<file path="src/rtl/ex_control_stage.sv">
// ID/EX control pipeline stage: valid/ready handshake over a two-entry skid buffer,
// with flush for branch redirects and a saturating back-pressure counter.
module ex_control_stage #(
   parameter int ALU_OP_WIDTH    = 7,
   parameter int ALU_FUNC3_WIDTH = 3,
   parameter int ALU_FUNC7_WIDTH = 7,
   parameter int CNT_WIDTH       = 16
) (
   input  logic                       clk,
   input  logic                       reset,
   input  logic                       flush,
   input  logic                       in_valid,
   output logic                       in_ready,
   input  logic                       alu_src_in,
   input  logic [ALU_OP_WIDTH-1:0]    alu_op_in,
   input  logic [ALU_FUNC3_WIDTH-1:0] alu_func3_in,
   input  logic [ALU_FUNC7_WIDTH-1:0] alu_func7_in,
   output logic                       out_valid,
   input  logic                       out_ready,
   output logic                       alu_src_out,
   output logic [ALU_OP_WIDTH-1:0]    alu_op_out,
   output logic [ALU_FUNC3_WIDTH-1:0] alu_func3_out,
   output logic [ALU_FUNC7_WIDTH-1:0] alu_func7_out,
   output logic [CNT_WIDTH-1:0]       stall_count
);

   localparam int PW = 1 + ALU_OP_WIDTH + ALU_FUNC3_WIDTH + ALU_FUNC7_WIDTH;

   typedef enum logic [1:0] {
      ST_EMPTY = 2'd0,
      ST_BUSY  = 2'd1,
      ST_FULL  = 2'd2
   } state_t;

   state_t               state_q, state_d;
   logic [PW-1:0]        main_q, main_d;
   logic [PW-1:0]        skid_q, skid_d;
   logic                 in_ready_q, in_ready_d;
   logic [CNT_WIDTH-1:0] stall_count_q, stall_count_d;
   logic [PW-1:0]        in_bundle;
   logic                 in_fire;
   logic                 out_fire;

   assign in_bundle = {alu_src_in, alu_op_in, alu_func3_in, alu_func7_in};
   assign out_valid = (state_q != ST_EMPTY);
   assign in_ready  = in_ready_q;
   assign in_fire   = in_valid & in_ready_q;
   assign out_fire  = out_valid & out_ready;

   assign {alu_src_out, alu_op_out, alu_func3_out, alu_func7_out} = main_q;
   assign stall_count = stall_count_q;

   // Flush outranks the handshake; any bundle offered in the flush cycle is dropped.
   always_comb begin
      state_d = state_q;
      main_d  = main_q;
      skid_d  = skid_q;
      if (flush) begin
         state_d = ST_EMPTY;
         main_d  = '0;
         skid_d  = '0;
      end else begin
         unique case (state_q)
            ST_EMPTY: begin
               if (in_fire) begin
                  main_d  = in_bundle;
                  state_d = ST_BUSY;
               end
            end
            ST_BUSY: begin
               if (in_fire && out_fire) begin
                  main_d = in_bundle;
               end else if (in_fire) begin
                  skid_d  = in_bundle;
                  state_d = ST_FULL;
               end else if (out_fire) begin
                  state_d = ST_EMPTY;
               end
            end
            ST_FULL: begin
               if (out_fire) begin
                  main_d  = skid_q;
                  state_d = ST_BUSY;
               end
            end
            default: begin
               state_d = ST_EMPTY;
            end
         endcase
      end
   end

   // Registering ready from the next state keeps out_ready off the in_ready path.
   always_comb begin
      in_ready_d    = (state_d != ST_FULL);
      stall_count_d = stall_count_q;
      if (out_valid && !out_ready && (stall_count_q != {CNT_WIDTH{1'b1}})) begin
         stall_count_d = stall_count_q + CNT_WIDTH'(1);
      end
   end

   always_ff @(posedge clk) begin
      if (!reset) begin
         state_q       <= ST_EMPTY;
         main_q        <= '0;
         skid_q        <= '0;
         in_ready_q    <= 1'b1;
         stall_count_q <= '0;
      end else begin
         state_q       <= state_d;
         main_q        <= main_d;
         skid_q        <= skid_d;
         in_ready_q    <= in_ready_d;
         stall_count_q <= stall_count_d;
      end
   end

endmodule

</file>
<file path="config.mk">
export PLATFORM = ihp-sg13g2
export DESIGN_NAME = ex_control_stage
export DESIGN_NICKNAME = d
export VERILOG_FILES = /design/src/rtl/ex_control_stage.sv
export SDC_FILE = /design/constraint.sdc
export NUM_CORES = 1
export LEC_CHECK = 0
export ABC_AREA = 0
export BUFFER_PORTS_ARGS = -buffer_cell sg13g2_buf_2
export CAP_MARGIN = 20
export CORE_ASPECT_RATIO = 0.5
export CORE_MARGIN = 18
export CORE_UTILIZATION = 40
export DETAILED_ROUTE_END_ITERATION = 16
export PLACE_DENSITY = 0.6
export RECOVER_POWER = 25
export SETUP_SLACK_MARGIN = 0.02
export SYNTH_ARGS = -nofsm -noshare
export SYNTH_HDL_FRONTEND = slang
export SYNTH_SLANG_ARGS = --single-unit
</file>
<file path="constraint.sdc">
create_clock -name clk -period 3.9 [get_ports clk]
set_input_delay 1.17 -clock clk [delete_from_list [all_inputs] [get_ports clk]]
set_output_delay 1.17 -clock clk [all_outputs]
set_load 0.03 [all_outputs]
</file>
<file path="ihp-sg13g2_excerpts/config.mk">
# From ihp-sg13g2/config.mk (excerpt)
# The design's config.mk overrides what is set with ?=.
export DONT_USE_CELLS += \
sg13g2_lgcp_1 \
sg13g2_sighold \
sg13g2_slgcp_1 \
sg13g2_dfrbp_2
export IO_PLACER_V ?= Metal2
export IO_PLACER_H ?= Metal3
export MIN_ROUTING_LAYER    ?= Metal2
export MAX_ROUTING_LAYER    ?= Metal5
</file>
<file path="ihp-sg13g2_excerpts/tech.lef">
# From ihp-sg13g2/lef/sg13g2_tech.lef (excerpt)
LAYER Metal1
  TYPE ROUTING ;
  DIRECTION HORIZONTAL ;
  PITCH 0.42 ;
  WIDTH 0.16 ;
END Metal1
LAYER Metal2
  TYPE ROUTING ;
  DIRECTION VERTICAL ;
  PITCH 0.48 ;
  WIDTH 0.20 ;
END Metal2
LAYER Metal3
  TYPE ROUTING ;
  DIRECTION HORIZONTAL ;
  PITCH 0.42 ;
  WIDTH 0.20 ;
END Metal3
LAYER Metal4
  TYPE ROUTING ;
  DIRECTION VERTICAL ;
  PITCH 0.48 ;
  WIDTH 0.20 ;
END Metal4
LAYER Metal5
  TYPE ROUTING ;
  DIRECTION HORIZONTAL ;
  PITCH 0.42 ;
  WIDTH 0.20 ;
END Metal5
# From ihp-sg13g2/lef/sg13g2_stdcell.lef (excerpt)
SITE CoreSite
  CLASS CORE ;
  SIZE 0.48 BY 3.78 ;
END CoreSite
</file>
<file path="ihp-sg13g2_excerpts/setRC.tcl">
# From ihp-sg13g2/setRC.tcl (excerpt)
# Resistance in kohm and capacitance in pF, per um of wire. Final timing uses extracted values instead.
set_layer_rc -layer Metal2 -resistance 2.53519E-03 -capacitance 1.69121E-04
set_layer_rc -layer Metal3 -resistance 1.54329E-03 -capacitance 1.82832E-04
set_layer_rc -layer Metal4 -resistance 6.31424E-04 -capacitance 1.66454E-04
set_layer_rc -layer Metal5 -resistance 6.84051E-04 -capacitance 8.57431E-05
set_wire_rc -signal -resistance 2.07259E-03 -capacitance 1.73072E-04
set_wire_rc -clock -resistance 2.48603E-03 -capacitance 1.44812E-04
</file>
<file path="ihp-sg13g2_excerpts/cells.lib">
/* Excerpt of the cell library that the flow read, with its values unchanged. It holds, for a
   selection of cell families, the type with the most instances after synthesis. It also covers part
   of the worst setup path after synthesis. Some of that path's arcs have their delay table, in
   full. Other cells, attributes and tables are omitted. */
/* ihp-sg13g2/lib/sg13g2_stdcell_typ_1p20V_25C.lib */
library (sg13g2_stdcell_typ_1p20V_25C) {
  delay_model : table_lookup;
  capacitive_load_unit (1,pf);
  leakage_power_unit : "1pW";
  time_unit : "1ns";
  voltage_unit : "1V";
  nom_temperature : 25;
  nom_voltage : 1.2;
  operating_conditions (sg13g2_stdcell_typ_1p20V_25C) {
    process : 1;
    temperature : 25;
    voltage : 1.2;
  }
  lu_table_template (TIMING_DELAY_7x7ds1) {
    variable_1 : input_net_transition;
    variable_2 : total_output_net_capacitance;
  }
  cell (sg13g2_a21oi_1) {
    area : 9.072;
    cell_leakage_power : 114.477;
    pin (Y) {
      direction : "output";
      function : "!((A1*A2)+B1)";
    }
    pin (A1) {
      direction : "input";
      capacitance : 0.00301392;
    }
    pin (A2) {
      direction : "input";
      capacitance : 0.00304949;
    }
    pin (B1) {
      direction : "input";
      capacitance : 0.00287829;
    }
  }
  cell (sg13g2_buf_2) {
    area : 9.072;
    pin (X) {
      direction : "output";
      function : "A";
      timing () {
        related_pin : "A";
        timing_sense : positive_unate;
        timing_type : combinational;
        cell_fall (TIMING_DELAY_7x7ds1) {
          index_1 ("0.0186, 0.0966, 0.174, 0.3294, 0.6408, 1.263, 2.5074");
          index_2 ("0.001, 0.0468, 0.078, 0.1296, 0.216, 0.36, 0.6");
          values ( \
            "0.0610477, 0.122568, 0.157706, 0.215185, 0.311077, 0.470558, 0.736255", \
            "0.0973287, 0.160149, 0.195372, 0.252816, 0.348678, 0.508213, 0.773823", \
            "0.121182, 0.185907, 0.221283, 0.278717, 0.374545, 0.533945, 0.799671", \
            "0.154834, 0.224317, 0.259635, 0.317004, 0.4127, 0.572011, 0.837483", \
            "0.200369, 0.278554, 0.314848, 0.371552, 0.466412, 0.625818, 0.890958", \
            "0.25536, 0.348347, 0.386094, 0.442896, 0.537948, 0.696205, 0.961124", \
            "0.323575, 0.436744, 0.478766, 0.539276, 0.635419, 0.794093, 1.05872" \
          );
        }
      }
    }
    pin (A) {
      direction : "input";
      capacitance : 0.00261926;
    }
  }
  cell (sg13g2_dfrbpq_1) {
    area : 48.9888;
    cell_leakage_power : 510.516;
    pin (Q) {
      direction : "output";
      function : "IQ";
    }
    pin (CLK) {
      direction : "input";
      capacitance : 0.00276968;
    }
    pin (D) {
      direction : "input";
      capacitance : 0.00141962;
    }
    pin (RESET_B) {
      direction : "input";
      capacitance : 0.00508666;
    }
    ff (IQ,IQN) {
      clear : "RESET_B'";
      clocked_on : "CLK";
      next_state : "D";
    }
  }
  cell (sg13g2_nand2_1) {
    area : 7.2576;
    cell_leakage_power : 81.2456;
    pin (Y) {
      direction : "output";
      function : "!(A*B)";
    }
    pin (A) {
      direction : "input";
      capacitance : 0.00288593;
    }
    pin (B) {
      direction : "input";
      capacitance : 0.00297812;
    }
  }
  cell (sg13g2_nand4_1) {
    area : 10.8864;
    pin (Y) {
      direction : "output";
      function : "!(A*B*C*D)";
      timing () {
        related_pin : "D";
        timing_sense : negative_unate;
        timing_type : combinational;
        cell_fall (TIMING_DELAY_7x7ds1) {
          index_1 ("0.0186, 0.0966, 0.174, 0.3294, 0.6408, 1.263, 2.5074");
          index_2 ("0.001, 0.0234, 0.039, 0.0648, 0.108, 0.18, 0.3");
          values ( \
            "0.0829563, 0.26089, 0.383439, 0.585524, 0.924268, 1.4886, 2.429", \
            "0.108794, 0.289985, 0.412895, 0.615797, 0.954387, 1.51909, 2.45905", \
            "0.1265, 0.313436, 0.436884, 0.639755, 0.978807, 1.54337, 2.48389", \
            "0.15249, 0.354015, 0.480567, 0.684932, 1.02435, 1.58912, 2.53059", \
            "0.187634, 0.422377, 0.557601, 0.77073, 1.11463, 1.68012, 2.62139", \
            "0.228723, 0.531543, 0.685669, 0.918641, 1.28188, 1.86062, 2.80524", \
            "0.284925, 0.693449, 0.885356, 1.15815, 1.56272, 2.18255, 3.1595" \
          );
        }
      }
    }
    pin (A) {
      direction : "input";
      capacitance : 0.00287103;
    }
    pin (B) {
      direction : "input";
      capacitance : 0.00301034;
    }
    pin (C) {
      direction : "input";
      capacitance : 0.00302907;
    }
    pin (D) {
      direction : "input";
      capacitance : 0.00299934;
    }
  }
  cell (sg13g2_nor3_1) {
    area : 9.072;
    cell_leakage_power : 95.0841;
    pin (Y) {
      direction : "output";
      function : "!(A+B+C)";
    }
    pin (A) {
      direction : "input";
      capacitance : 0.00301098;
    }
    pin (B) {
      direction : "input";
      capacitance : 0.00302226;
    }
    pin (C) {
      direction : "input";
      capacitance : 0.00289876;
    }
  }
  cell (sg13g2_nor4_1) {
    area : 10.8864;
    pin (Y) {
      direction : "output";
      function : "!(A+B+C+D)";
      timing () {
        related_pin : "A";
        timing_sense : negative_unate;
        timing_type : combinational;
        cell_rise (TIMING_DELAY_7x7ds1) {
          index_1 ("0.0186, 0.0966, 0.174, 0.3294, 0.6408, 1.263, 2.5074");
          index_2 ("0.001, 0.0234, 0.039, 0.0648, 0.108, 0.18, 0.3");
          values ( \
            "0.11587, 0.382602, 0.56597, 0.868755, 1.37557, 2.22015, 3.62772", \
            "0.141161, 0.408673, 0.592505, 0.895954, 1.40331, 2.24826, 3.6561", \
            "0.158012, 0.427982, 0.612178, 0.915749, 1.42368, 2.26837, 3.67606", \
            "0.18102, 0.462158, 0.646941, 0.950795, 1.46273, 2.30383, 3.71338", \
            "0.208862, 0.519243, 0.710474, 1.01744, 1.52613, 2.37165, 3.78028", \
            "0.236476, 0.607658, 0.814623, 1.13724, 1.65633, 2.50466, 3.91235", \
            "0.267911, 0.735866, 0.97832, 1.33281, 1.88841, 2.76148, 4.1777" \
          );
        }
      }
    }
    pin (A) {
      direction : "input";
      capacitance : 0.00298675;
    }
    pin (B) {
      direction : "input";
      capacitance : 0.003003;
    }
    pin (C) {
      direction : "input";
      capacitance : 0.00297233;
    }
    pin (D) {
      direction : "input";
      capacitance : 0.00283259;
    }
  }
}
</file>
Cells and area after synthesis, for the excerpt's cell types:

Instances and area
* dfrbpq_1: count 55, area of all instances 2694.4 µm²
* nor3_1: count 45, area of all instances 408.2 µm²
* nand2_1: count 45, area of all instances 326.6 µm²
* a21oi_1: count 25, area of all instances 226.8 µm²
* nand4_1: count 5, area of all instances 54.4 µm²
* nor4_1: count 5, area of all instances 54.4 µm²
* buf_2: count 3, area of all instances 27.2 µm²
* other types (20): count 130, area of all instances 1297.3 µm²
* total: count 313, area of all instances 5089.4 µm²

Slew, load and delay along the worst setup path after synthesis:

No wires, ideal clock.

* path type: input-to-reg
* arrival at the input port: 1.1700 ns

Arcs
* buf_2: arc A to X, edge in and out fall to fall, input transition 0.0000 ns, fanout 10, load 0.0275 pF, arc delay 0.0879 ns, arrival at the output 1.2579 ns
* nor2b_1: arc A to Y, edge in and out fall to rise, input transition 0.0538 ns, fanout 2, load 0.0062 pF, arc delay 0.0779 ns, arrival at the output 1.3358 ns
* nand4_1: arc D to Y, edge in and out rise to fall, input transition 0.0756 ns, fanout 1, load 0.0026 pF, arc delay 0.1145 ns, arrival at the output 1.4503 ns
* buf_2: arc A to X, edge in and out fall to fall, input transition 0.0920 ns, fanout 10, load 0.0332 pF, arc delay 0.1393 ns, arrival at the output 1.5896 ns
* nor4_1: arc A to Y, edge in and out fall to rise, input transition 0.0635 ns, fanout 1, load 0.0051 pF, arc delay 0.1793 ns, arrival at the output 1.7688 ns
* mux2_1: arc S to X, edge in and out rise to fall, input transition 0.1509 ns, fanout 1, load 0.0014 pF, arc delay 0.1882 ns, arrival at the output 1.9570 ns

* arrival time: 1.9570 ns
* required time: 3.7781 ns
* setup slack: 1.8211 ns

==> impl_metrics.csv <==
group,metric,value,unit
run_status,outcome,"finished clean",
power,switching_power,0.000186,W
yosys,synth_top_area_share,52.9,%
critical_path,start_kind,"primary input",
clocking,htree_levels,3,
global_route,antenna_found_initial,0,
critical_path,startpoint,"out_ready",
clocking,cts_root_buf,"buf_8",
placement,numPortBuffers,58,
yosys,ys.flop_type,"dfrbpq_1",
placement,place.gp.congestion,0.510,
critical_path,r2r_cells,6,
detailed_routing,avgViaCountPerCell,5.66,
die,ioPinCount,59,
critical_path,r2r-start,"state_q[1]",
power,pwr-share-seq,67.3,%
power,power.leakage,381,nW
yosys,yosys-top-cells-count,"dfrbpq_1 (55), nand2_1 (45), nor3_1 (45)",
yosys,ys_seq_area_share,52.9,%
die,coreArea,12000,µm²
clocking,cts-resized-gates,0,
sta,max_freq,442,MHz
sta,skew,3.16,ps
yosys,synth_cell_type_count,27,
detailed_routing,drt_iter0_drc,169,
yosys,synth-seq-cells,55,
power,ir_worst_vdd,0.00184,V
critical_path,rrSetupSlack,2370,ps
sta,worst_slew_pin_slew,354,ps
global_route,grt_pass1_vias,2643,
detailed_routing,routed-wl-metal4,286,µm
power,power_density,186,nW/µm²
clocking,worstSkewPairLatency,180,ps
run,drv_cap,0,
critical_path,crit_arrival,2320,ps
critical_path,r2r-end,"stall_count[11]",
finish,nets,465,
placement,dpl-instance-area,6050,µm²
global_route,overflow,0,
power,pwr-share-clk,26.5,%
detailed_routing,drtPass1Iterations,4,
finish,antenna_cells,0,
finish,fin_area,6230,µm²
clocking,hold_buffers,0,
detailed_routing,top_layer_used,"Metal4",
sta,holdWs,300,ps
die,initial_core_util,42.4,%
min_path,hold_path.class,"reg -> reg",
clocking,clk_pin_slew,30,ps
yosys,netlist_area,5090,µm²
sta,drv_slew,0,
critical_path,cp-end-kind,"flip-flop",
detailed_routing,route.metal3.wl,4.64,mm
sta,setup_tns,0,ps
sta,fin_ws,1640,ps
die,die_y,116,µm
detailed_routing,via_count,2498,
yosys,ys_warn_count,1,
clocking,post-cts-setup-buffers,0,
finish,area_delta_synth_final,22.4,%
sta,period_needed,2260,ps
clocking,cts.sinks,55,
detailed_routing,ant_nets,0,
detailed_routing,routedWlPerCell,23.6,µm
placement,dp_hpwl,8.24,mm
global_route,grt_pass1_wl,17.1,mm
yosys,yosysMostFrequentCell,"dfrbpq_1",
clocking,clk_path_buf_depth,2,
sta,final.period_utilization,58.0,%
power,p_comb_share,6.2,%
die,fp.dieArea,22600,µm²
sta,hold_violations,0,
critical_path,crit_path_end,"main_q[1]",
clocking,cts_buffers,9,
die,die_x,196,µm
clocking,cts_tree,"built",
placement,place_ws,1490,ps
yosys,syn_inst,313,
finish,drive_gt1_share,11.8,%
detailed_routing,metal2Wirelength,5.49,mm
power,switching_share,16.0,%
yosys,synth.avg_cell_area,16.3,µm²
critical_path,worstPathRequired,3950,ps
die,rows,20,
detailed_routing,totalWireLength,10.4,mm
sta,drv_fanout,0,
critical_path,setup.worst_path.class,"in -> reg",
sta,slew_headroom,85.9,%
sta,rsz0062_at_grt,"false",
power,intPower,0.000971,W
global_route,grt_usage,6.46,%
critical_path,critPathMaxFanout,8,
global_route,grt_max_degree,9,
yosys,netlist_top_cells_area,"dfrbpq_1 (53%), nor3_1 (8.0%), nand2_1 (6.4%)",
yosys,synth_area_leader_cell,"dfrbpq_1",
die,taps,0,
detailed_routing,drc_errors,0,
sta,finalSetupViolCount,0,
==> layer usage <==
| metal | up-vias | GRT usage (%) |
|---|---|---|
| Metal5 | - | 0 |
| Metal4 | 0 | 0 |
| Metal3 | 57 | 10.4 |
| Metal2 | 1097 | 16.2 |
| Metal1 | 1344 | - |
==> flip-flops by register name, indices dropped and copies added, names as in the netlist <==
register	count
in_ready	1
main_q	18
skid_q	18
stall_count	16
state_q	2
==> area by class of cell <==
class | count | area (µm²)
clock inverters | 1 | 5.44
clock buffers | 9 | 212
fillers | 727 | 5780
inverters | 11 | 59.9
multi-input cells | 225 | 2170
repair buffers | 85 | 686
flip-flops and latches | 55 | 2690
tie cells | 55 | 399
==> stage by stage <==
step	power [W]	instances	util, %
after floorplan	0.000832	367	-
after global placement	0.000858	431	50.3
after detailed placement	0.000859	431	50.3
after CTS	0.00117	441	52.1
after global routing	0.00120	441	51.8
final	0.00116	441	51.8
==> cell usage in the layout, fill, tap and decap left out, drive strengths merged <==
| cell type | count |
|---|---|
| buf | 94 |
| dfrbpq | 55 |
| tiehi | 55 |
| nor3 | 46 |
| nand2 | 45 |
| a21oi | 25 |
| nor2 | 24 |
| and2 | 22 |
| a221oi | 20 |
| inv | 12 |
| mux2 | 9 |
| nor4 | 6 |
| nand2b | 5 |
| nand4 | 5 |
| nand3 | 5 |
| o21ai | 4 |
| nor2b | 3 |
| or2 | 2 |
| and4 | 1 |
| and3 | 1 |
| nand3b | 1 |
| or3 | 1 |
==> worst min-delay path by stage <==
stage,depth (start not counted),endpoint,startpoint
2_1_floorplan,2,skid_q[0],skid_q[0]
3_3_place_gp,2,stall_count[8],stall_count[8]
3_5_place_dp,2,skid_q[3],skid_q[3]
4_1_cts,2,skid_q[3],skid_q[3]
5_1_grt,2,stall_count[8],stall_count[8]
6_report,2,skid_q[3],skid_q[3]
==> worst max-delay path, cell delays in order <==
cell	delay (ps)
buf_1	90
nand2b_1	120
nand4_1	280
buf_1	190
buf_1	180
a221oi_1	210
nor3_1	70
==> power groups by stage <==
| stage | Clock (W) | Sequential (W) | Combinational, W |
|---|---|---|---|
| after CTS | 0.000316 | 0.000779 | 0.0000735 |
| after floorplan | 0 | 0.000793 | 0.0000384 |
| after global routing | 0.000337 | 0.000779 | 0.0000803 |
| after global placement | 0 | 0.000786 | 0.0000722 |
| final | 0.000307 | 0.000779 | 0.0000717 |
| after detailed placement | 0 | 0.000786 | 0.0000732 |
==> logic make-up after synthesis <==
family / after synthesis / share of synthesized area, %
buffers and inverters: 32 / 4.28
flip-flops: 55 / 52.9
AO/OA/AOI/OAI: 49 / 10.9
other: 1 / 0.143
multiplexers: 9 / 3.21
AND/OR/NAND/NOR: 167 / 28.6
No activity file was read; power rests on OpenSTA's default activity.
